<file path="src/rtl/traffic_pkg.sv">
// Shared lamp codes, controller state encodings and request FSM states for the
// highway/country traffic signal block.
package traffic_pkg;

    localparam logic [1:0] LAMP_RED    = 2'b00;
    localparam logic [1:0] LAMP_YELLOW = 2'b01;
    localparam logic [1:0] LAMP_GREEN  = 2'b10;

    typedef enum logic [1:0] {
        HGRE_CRED = 2'b00,
        HYEL_CRED = 2'b01,
        HRED_CGRE = 2'b10,
        HRED_CYEL = 2'b11
    } ctrl_state_t;

    typedef enum logic [1:0] {
        IDLE  = 2'b00,
        ARMED = 2'b01,
        REQ   = 2'b10,
        SERVE = 2'b11
    } req_state_t;

    // Bits needed to hold 0..n, never less than one.
    function automatic int unsigned cnt_width(input int unsigned n);
        return (n < 1) ? 1 : $clog2(n + 1);
    endfunction

endpackage

</file>
<file path="src/rtl/sensor_debounce.sv">
// Debounces the country-road sensor; TRAFFIC_REQ_SYNC_EN adds a 2-flop
// synchronizer ahead of the debounce counter.
module sensor_debounce
    import traffic_pkg::*;
#(
    parameter int unsigned DEBOUNCE_CYCLES = 4
) (
    input  logic clk,
    input  logic rst_n,
    input  logic din,
    output logic dout
);

    localparam int unsigned CW = cnt_width(DEBOUNCE_CYCLES);
    localparam logic [CW-1:0] LAST = CW'(DEBOUNCE_CYCLES - 1);

    logic          sample;
    logic [CW-1:0] cnt;

`ifdef TRAFFIC_REQ_SYNC_EN
    logic [1:0] sync_q;

    always_ff @(posedge clk) begin
        if (!rst_n) begin
            sync_q <= '0;
        end else begin
            sync_q <= {sync_q[0], din};
        end
    end

    assign sample = sync_q[1];
`else
    assign sample = din;
`endif

    // The sample that makes the run DEBOUNCE_CYCLES long flips the level itself.
    always_ff @(posedge clk) begin
        if (!rst_n) begin
            cnt  <= '0;
            dout <= 1'b0;
        end else if (sample != dout) begin
            if (cnt == LAST) begin
                cnt  <= '0;
                dout <= ~dout;
            end else begin
                cnt <= cnt + 1'b1;
            end
        end else begin
            cnt <= '0;
        end
    end

endmodule

</file>
<file path="src/rtl/traffic_request_gen.sv">
// Car-waiting request generator: debounced sensor, minimum highway-green timer
// and request FSM. Optional input synchronizer: TRAFFIC_REQ_SYNC_EN.
module traffic_request_gen
    import traffic_pkg::*;
#(
    parameter int unsigned DEBOUNCE_CYCLES = 4,
    parameter int unsigned MIN_HWY_GREEN   = 16
) (
    input  logic       clk,
    input  logic       rst_n,
    input  logic       sensor_raw,
    input  logic [1:0] hwy,
    input  logic [1:0] cntry,
    output logic       x,
    output logic       car_waiting,
    output logic       sensor_filt
);

    localparam int unsigned GW = cnt_width(MIN_HWY_GREEN);
    localparam logic [GW-1:0] GREEN_MAX = GW'(MIN_HWY_GREEN);

    logic [GW-1:0] green_cnt;
    req_state_t    state, state_next;

    sensor_debounce #(
        .DEBOUNCE_CYCLES(DEBOUNCE_CYCLES)
    ) u_debounce (
        .clk  (clk),
        .rst_n(rst_n),
        .din  (sensor_raw),
        .dout (sensor_filt)
    );

    always_ff @(posedge clk) begin
        if (!rst_n) begin
            green_cnt <= '0;
        end else if (hwy == LAMP_GREEN) begin
            if (green_cnt != GREEN_MAX) begin
                green_cnt <= green_cnt + 1'b1;
            end
        end else begin
            green_cnt <= '0;
        end
    end

    // Outputs are registered from the next state so they align with the state.
    always_ff @(posedge clk) begin
        if (!rst_n) begin
            state       <= IDLE;
            x           <= 1'b0;
            car_waiting <= 1'b0;
        end else begin
            state       <= state_next;
            x           <= (state_next == REQ);
            car_waiting <= (state_next == ARMED) || (state_next == REQ);
        end
    end

    always_comb begin
        state_next = state;
        case (state)
            IDLE:  if (sensor_filt) state_next = ARMED;
            ARMED: begin
                if (green_cnt == GREEN_MAX) begin
                    state_next = REQ;
                end else if (!sensor_filt) begin
                    state_next = IDLE;
                end
            end
            REQ:   if (cntry == LAMP_GREEN) state_next = SERVE;
            SERVE: if (cntry == LAMP_RED && hwy == LAMP_GREEN) state_next = IDLE;
            default: state_next = IDLE;
        endcase
    end

endmodule

</file>
<file path="config.mk">
export PLATFORM = ihp-sg13g2
export DESIGN_NAME = traffic_request_gen
export DESIGN_NICKNAME = d
export VERILOG_FILES = /design/src/rtl/traffic_pkg.sv /design/src/rtl/sensor_debounce.sv /design/src/rtl/traffic_request_gen.sv
export SDC_FILE = /design/constraint.sdc
export NUM_CORES = 1
export LEC_CHECK = 0
export BUFFER_PORTS_ARGS = -buffer_cell sg13g2_buf_2
export CORE_AREA = 30 30 93 96
export CTS_CLUSTER_DIAMETER = 150
export DETAILED_ROUTE_END_ITERATION = 7
export DIE_AREA = 0 0 123 126
export PLACE_DENSITY = 0.54
export SKIP_CTS_REPAIR_TIMING = 1
export SLEW_MARGIN = 25
export SYNTH_ARGS = -nofsm -noshare
export SYNTH_HDL_FRONTEND = slang
export SYNTH_SLANG_ARGS = --single-unit
</file>
<file path="constraint.sdc">
create_clock -name clk -period 0.8 [get_ports clk]
set_input_delay 0 -clock clk [delete_from_list [all_inputs] [get_ports clk]]
set_output_delay 0 -clock clk [all_outputs]
set_load 0.03 [all_outputs]
</file>
==> run metrics, run 1 <==
ys flop type dfrbpq_1; drt pass-1 iters 4; Fin. Hold Viols 0; Lkg Pwr about 170 nW; final net count 94; final setup margin 32.9 ps; clk buf depth 2; I/O pins 10; nature of the critical path startpoint flop; Initial DRC Count 37; initial core utilization 27.4%; global-route wire length before repair 2710 µm; Skew-Pair Late Insertion Delay between 150 and 200 ps; initial antenna violation count 0; Placeable Area around 0.004 mm²; # setup viols final 0; Netlist cell types 20; Synth Cell Area 0.00110 mm²; status finished, final reports clean; WP data arrival 840 ps; ANT nets after route 0; Max Clock Freq 1300 MHz; total die area 0.0155 mm²; Hold Path Sink u_debounce.dout; Hold WC Path Type input pin to flop; CP Max Fanout 3; worst r2r src green_cnt[4]; CTS buffer count 3; Vias between 400 and 500; global-route usage over all layers under 10%; period utilisation layout 95.9%; diodes inserted 0; relative slew slack 93.0%; DIE HEIGHT approximately 130 µm; design area 0.00132 mm²; critical path class flop to flop; hold path start sensor_raw; filler cell count 269; PortBufs 9; max-fanout violation count 0; CP Capture Type flop; Syn-to-layout area delta 20.3%; Routed WL 1660 µm; fin crit period around 770 ps; synth warn 1; Clock transition at path regs 70 ps; Die Width 123 µm; pre-CTS setup slack 45.1 ps; reg2reg end state[0]; vias in the first global route 504; RSZ-0062 raised after global routing yes; Overflow after GRT 0; R2R cell count 3; n_taps 0; clk_skew 0.452 ps; Yosys reg bits 13; syn avg cell area around 18 µm²; Seq/Total Area, Yosys about 58%; largest net degree at the start of global routing 8; share of cells above drive strength 1 20.9%; worst hold path depth 3; vias per cell around 5.3; TritonCTS clock tree done; # clock sinks 13; DRC violations left 0; Final Max Tran Viols 0; Worst Tran Pin Value between 150 and 200 ps; Placed Area 0.00127 mm²; CTS root buffer buf_2; pwr dens 861 mW/mm²; R2R Setup Slk 30 ps; Data required, critical path 870 ps; Peak supply drop 2.87 mV; placer congestion estimate 0.501; H-tree depth 1; cell count after synthesis 60; row cnt 17; maxcap violations 0; Final Util 33.0%; post-DR wirelength/cell 19.3 µm
-- layout make-up --
type                            instances  area, µm²  share of cell area (%)
Inverter                                3       16.3                    1.23
Timing Repair Buffer                   10       98.0                    7.41
Clock buffer                            3       27.2                    2.06
Tie cell                               13       94.3                    7.13
Multi-Input combinational cell         43        439                    33.2
Clock inverter                          1       5.44                   0.412
Sequential cell                        13        642                    48.6
-- through the flow --
stage	TNS, ps	cells	power (W)	hold slack [ps]
CTS	0	85	0.00114	-1.72
detailed placement	0	81	0.000943	194
floorplan	0	72	0.000926	94.1
global placement	0	81	0.000943	196
global route	-11.4	86	0.00117	19.0
finish	0	86	0.00114	24.8
-- routing by layer --
layer	GRT usage [%]	wire, µm
Metal4	0	21
Metal2	3.47	785
Metal5	0	0
Metal3	3.04	858
-- how the worst max path moves through the flow --
stage                                   end  cells after the start             from
final                              state[0]                      3     green_cnt[4]
after global routing               state[0]                      3     green_cnt[4]
after CTS                                 x                      3         state[0]
after detailed placement                  x                      3         state[0]
after global placement                    x                      3     green_cnt[4]
after floorplan           u_debounce.cnt[2]                      2  u_debounce.dout
-- cells in the mapped netlist, types with 2 or more instances --
cell,instances,area (µm²)
a21oi_1,5,45.4
and4_1,2,29.0
dfrbpq_1,13,637
inv_1,3,16.3
nand2_1,5,36.3
nand3_1,2,18.1
nand4_1,4,43.5
nor2_1,7,50.8
nor2b_1,3,27.2
nor2b_2,2,25.4
xnor2_1,2,29.0
xor2_1,4,58.1
-- power by group --
part,internal [W],total (W),switching (W)
registers,0.000879,0.000886,0.00000606
logic,0.0000195,0.0000428,0.0000233
clock network,0.0000792,0.000210,0.000131
total,0.000978,0.00114,0.000160
-- cell families after synthesis --
| logic type | Yosys count | synth area share, % |
|---|---|---|
| DFF | 13 | 57.9 |
| other | 1 | 0.660 |
| buffers and inverters | 3 | 1.49 |
| xor gates and xnor gates | 6 | 7.92 |
| AOI/OAI and AO/OA | 8 | 7.26 |
| and+or+nand+nor | 29 | 24.8 |
-- registers in the layout, indices dropped and copies added (netlist names) --
signal	cells
green_cnt	5
x	1
u_debounce.cnt	3
state	2
car_waiting	1
u_debounce.dout	1
-- critical path, cell delays in order, from the launching register on --
cell      delay, ps
dfrbpq_2        210
nor2b_2         120
nand4_1         190
and4_1          140
-- cells in the final DEF (no fill, tap or decap), types with 3 or more instances in the layout --
master | Yosys | routed
dfrbpq_2 | 0 | 3
nor2_1 | 7 | 7
nand4_1 | 4 | 4
xor2_1 | 4 | 4
nor2b_1 | 3 | 3
a21oi_1 | 5 | 5
buf_2 | 0 | 12
nand2_1 | 5 | 5
dfrbpq_1 | 13 | 10
inv_1 | 3 | 4
tiehi | 1 | 13
Power figures use the tool's default switching activity.
==> run 2: changes to the inputs <==
Settings changed: ABC_AREA from default to 1, PLACE_DENSITY 0.54 to 0.53.
==> run 2 against run 1 <==
  * Utilization increased by 0.91 points
  * First-iteration DRC count decreased by 86%
  * Critical endpoint is now state[1]
  * Power increased by 0.57%
  * Non-clock buffer count increased by 6
==> run metrics, run 2 <==
pre-CTS setup slack around 54 ps; critical path class flop to flop; Metal3 Routed Length between 700 and 800 µm; Metal4 WL 11 µm; initial core utilization 26.9%; Initial DRC Count 5; hold_ws about 120 ps; CP max stage delay 220 ps; family with the most delay on the worst path flip-flops; global-route wire length before repair ~2700 µm; Placed Area 0.00125 mm²; Top Registers green_cnt (5), u_debounce.cnt (3), state (2); CTS root buffer buf_2; Worst Tran Pin Value 158 ps; clk buf depth 2; initial antenna violation count 0; synth warn 1; # clock sinks 13; final net count 107; TritonCTS clock tree done; Clock transition at path regs around 80 ps; slowest CP cell dfrbpq_2; cell with the most instances after synthesis dfrbpq_1; Routed WL 1660 µm; Skew-Pair Late Insertion Delay 170 ps; max reg flops 5; main area contributors after synthesis dfrbpq_1 (59%), inv_1 (6.1%), nor3_1 (5.9%); ys flop type dfrbpq_1; Max Clock Freq 1330 MHz; clk_skew between 3 and 4 ps; most frequent cells in the layout inv_1 (13), tiehi (13), buf_2 (13); total die area roughly 0.015 mm²; RSZ-0062 raised after global routing yes; WL Metal2 between 900 and 1000 µm; WP data arrival 800 ps; Vias around 460; fin crit period 752 ps; Yosys reg bits 13; row cnt 17; Netlist cell types 18; vias in the first global route 476; ANT nets after route 0; Lkg Pwr 167 nW; DRC violations left 0; Fin. Hold Viols 0; cells along the critical path inv_4 -> nor3_2 -> nand3_1 -> buf_2 -> a21oi_1; DIE HEIGHT around 130 µm; Final Max Tran Viols 0; CP Max Fanout 3; drt pass-1 iters 2; cell count after synthesis 67; n_taps 0; Peak supply drop 4.46 mV; Synth Cell Area between 0.001 and 0.0015 mm²; Hold WC Path Type input pin to flop; Data required, critical path about 850 ps; H-tree depth 1; syn avg cell area 16.1 µm²; nature of the critical path startpoint flop; PortBufs 9; largest register by flop count green_cnt; period utilisation layout 94.0%; I/O pins 10; Power Total 0.00115 W; status finished, final reports clean; Yosys top cell area share 59.1%; Final HPWL DP approximately 1300 µm; design area 0.00136 mm²; worst path bufs/invs 2; Placeable Area 0.00401 mm²; relative slew slack 93.7%; max-fanout violation count 0; CP Capture Type flop; Syn-to-layout area delta 26.1%; Overflow after GRT 0; post-DR wirelength/cell roughly 17 µm; Seq/Total Area, Yosys 59.1%; largest area contributor in the netlist dfrbpq_1; largest net degree at the start of global routing 8; diodes inserted 0; # setup viols final 0; final setup margin 47.7 ps; share of cells above drive strength 1 22.2%; Die Width 123 µm; global-route usage over all layers 1.61%; placer congestion estimate 0.485; maxcap violations 0; vias per cell 4.64; pwr dens 843 mW/mm²; CTS buffer count 3; most frequent cells after synthesis dfrbpq_1 (13), inv_1 (12), nand2_1 (8), nor3_1 (7), nor2_1 (6)
run 2: cell count changes after synthesis, sizes merged, moves of 3 or more:
cell | previous run | this run
inv | 3 | 13
nor3 | 0 | 8
nand4 | 4 | 1
nor2b | 5 | 2
nand2 | 5 | 8
xor2 | 4 | 0
run 2: metrics by stage:
stage / TNS (ps) / utilization, % / std cells
6_report: 0 / 33.9 / 99
5_1_grt: -43.1 / 33.9 / 99
4_1_cts: 0 / 32.1 / 93
3_5_place_dp: 0 / 31.3 / 89
3_3_place_gp: 0 / 31.3 / 89
2_1_floorplan: 0 / - / 79
run 2: worst paths after layout:
check / depth (start not counted) / slack (ps) / endpoint / startpoint
setup / recovery: 5 / 50 / state[1] / green_cnt[4]
hold / removal: 5 / 120 / green_cnt[2] / hwy[1]
setup reg to reg: 5 / 50 / state[1] / green_cnt[4]
hold reg to reg: 1 / 270 / u_debounce.cnt[0] / u_debounce.cnt[0]
run 2: layer usage:
metal   global-route usage [%]  vias to the layer above  share of wire (%)
Metal4                       0                        0               0.66
Metal5                       0                        -                  0
Metal2                    3.76                      185                 55
Metal1                       -                      272                  -
Metal3                    2.79                        2                 44
run 2: tightest hold or removal path, delay by kind of cell:
| kind | cells | cell delay (ps) |
|---|---|---|
| buffers and inverters | 2 | 140 |
| and+or+nand+nor | 3 | 140 |
run 2: power by group:
| group | total, W | switching [W] | internal, W |
|---|---|---|---|
| sequential | 0.000883 | 0.00000325 | 0.000880 |
| clock | 0.000215 | 0.000135 | 0.0000793 |
| combinational | 0.0000472 | 0.0000261 | 0.0000210 |
run 2: cell type report:
| cell class | count | area [µm²] |
|---|---|---|
| clock buffers | 3 | 27.2 |
| clock inverters | 1 | 5.44 |
| fillers | 280 | 2650 |
| inverters | 13 | 76.2 |
| multi-input cells | 40 | 357 |
| flip-flops and latches | 13 | 646 |
| tie cells | 13 | 94.3 |
| repair buffers | 16 | 152 |
run 2: cell families (layout without fill, tap and decap cells):
logic type / Yosys count / count (layout) / synth area share (%)
xor+xnor: 1 / 1 / 1.35
other cells: 1 / 13 / 0.673
simple gates: 31 / 31 / 25.1
compound gates: 8 / 8 / 6.73
buf+inv: 13 / 33 / 7.07
flops: 13 / 13 / 59.1
==> run 3: changes to the inputs <==
Settings changed: PLACE_DENSITY 0.53 to 0.48, SKIP_CTS_REPAIR_TIMING 1 to default.
==> run 3 against run 2 <==
  * Non-clock buffer count shrank 2
  * First-iteration DRC count grew to 3.8 times the previous value
  * Register-to-register slack is essentially flat
  * Power fell by 0.40%
  * Wire length increased by 1.4%
  * Clock-buffer cell count unchanged
  * Die area stayed put
  * Setup slack improved by 14 ps
  * Hold slack lost 30 ps
  * Via count increased by 2.4%
  * Maximum frequency up 1.9%
==> run metrics, run 3 (synthesized netlist as in run 2, its figures left out) <==
Vias 470; commonest non-fill, non-tap cell in the layout tiehi; maxcap violations 0; Fin. Hold Viols 0; Max Clock Freq 1360 MHz; Data required, critical path 860 ps; Placeable Area 0.00401 mm²; R2R cell count 6; Final Max Tran Viols 0; WP data arrival 790 ps; Metal4 WL 29 µm; ANT nets after route 0; slowest CP cell dfrbpq_2; global-route wire length before repair 2720 µm; fin crit period 738 ps; relative slew slack 92.7%; Skew-Pair Late Insertion Delay 170 ps; # clock sinks 13; clk_skew ~2.8 ps; Lkg Pwr 168 nW; final net count 105; Peak supply drop between 5 and 6 mV; pwr dens ~850 mW/mm²; PortBufs 9; critical path class flop to flop; row cnt 17; drt pass-1 iters 3; most frequent cells in the layout tiehi (13), inv_1 (12), buf_2 (12); share of cells above drive strength 1 22.7%; cells along the critical path inv_4 -> nor3_2 -> nand3_1 -> nand2_1 -> nand3_1 -> nand2_1; worst path bufs/invs 1; WL Metal2 roughly 830 µm; worst hold path depth 5; Worst Tran Pin Value 184 ps; Routed WL 1680 µm; DIE HEIGHT roughly 130 µm; max-fanout violation count 0; vias in the first global route 473; Final HPWL DP 1360 µm; diodes inserted 0; Clock transition at path regs around 70 ps; Overflow after GRT 0; clk buf depth 2; CTS root buffer buf_2; Placed Area 0.00125 mm²; global-route usage over all layers between 1.5 and 2%; family with the most delay on the worst path simple AND/OR/NAND/NOR gates; n_taps 0; total die area between 0.015 and 0.02 mm²; Hold WC Path Type input pin to flop; initial antenna violation count 0; largest net degree at the start of global routing 8; Setup TNS 0 ps; max reg flops 5; initial core utilization approximately 27%; Power Total 0.00114 W; CP Capture Type flop; Syn-to-layout area delta 24.9%; Top Registers green_cnt (5), u_debounce.cnt (3), state (2); Metal3 Routed Length 819 µm; design area 0.00135 mm²; CTS buffer count 3; CP max stage delay 220 ps; DRC violations left 0; H-tree depth 1; TritonCTS clock tree done; largest register by flop count green_cnt; nature of the critical path startpoint flop; Die Width 123 µm; Initial DRC Count 19; CP Depth 6; hold_ws 93.4 ps; placer congestion estimate 0.495; RSZ-0062 raised after global routing yes; status finished, final reports clean; CP Max Fanout 2; I/O pins 10; post-DR wirelength/cell 17.4 µm; period utilisation layout ~90%; vias per cell 4.85; # setup viols final 0
-- run 3: metal layers --
metal | global-route usage [%] | part of all wire [%] | vias to the layer above
Metal3 | 3.02 | 49 | 2
Metal2 | 3.65 | 49 | 201
Metal5 | 0 | 0 | -
Metal4 | 0 | 1.7 | 0
Metal1 | - | - | 267
-- run 3: final cells by class --
| type | instances | area, µm² |
|---|---|---|
| flip-flops and latches | 13 | 644 |
| clock inverters | 1 | 5.44 |
| clock buffers | 3 | 27.2 |
| repair buffers | 14 | 136 |
| tie cells | 13 | 94.3 |
| inverters | 13 | 78.0 |
| multi-input cells | 40 | 361 |
| fillers | 281 | 2660 |
-- run 3: report_power, final --
group          switching [W]  total [W]  internal [W]
clock network       0.000129   0.000208     0.0000792
registers         0.00000330   0.000884      0.000881
logic              0.0000271  0.0000483     0.0000212
-- run 3: worst register-to-register path, stage delays in order (launching register included) --
cell      delay (ps)
dfrbpq_2         220
inv_4             30
nor3_2            80
nand3_1          100
nand2_1           50
nand3_1          100
nand2_1           50
-- run 3: what timing repair did --
item / 4_1_cts / 5_1_grt
hold endpoints to repair: 1 / 0
setup buffers: 0 / 2
hold buffers: 2 / 0
resized for setup: 0 / 6
endpoints found under the setup margin: 0 / 7
-- run 3: final timing paths --
kind | startpoint | endpoint | slack (ps)
worst max-delay path | green_cnt[4] | car_waiting | 60
worst min-delay path | hwy[1] | green_cnt[4] | 90
worst max register to register | green_cnt[4] | car_waiting | 60
worst min register to register | u_debounce.cnt[0] | u_debounce.cnt[0] | 270
-- run 3: through the flow --
stage / setup WS, ps / utilization (%) / instances
floorplan: 87.2 / - / 79
global placement: 67.2 / 31.3 / 89
detailed placement: 61.2 / 31.3 / 89
CTS: 32.1 / 32.9 / 95
global route: -26.5 / 33.6 / 97
finish: 62.1 / 33.6 / 97
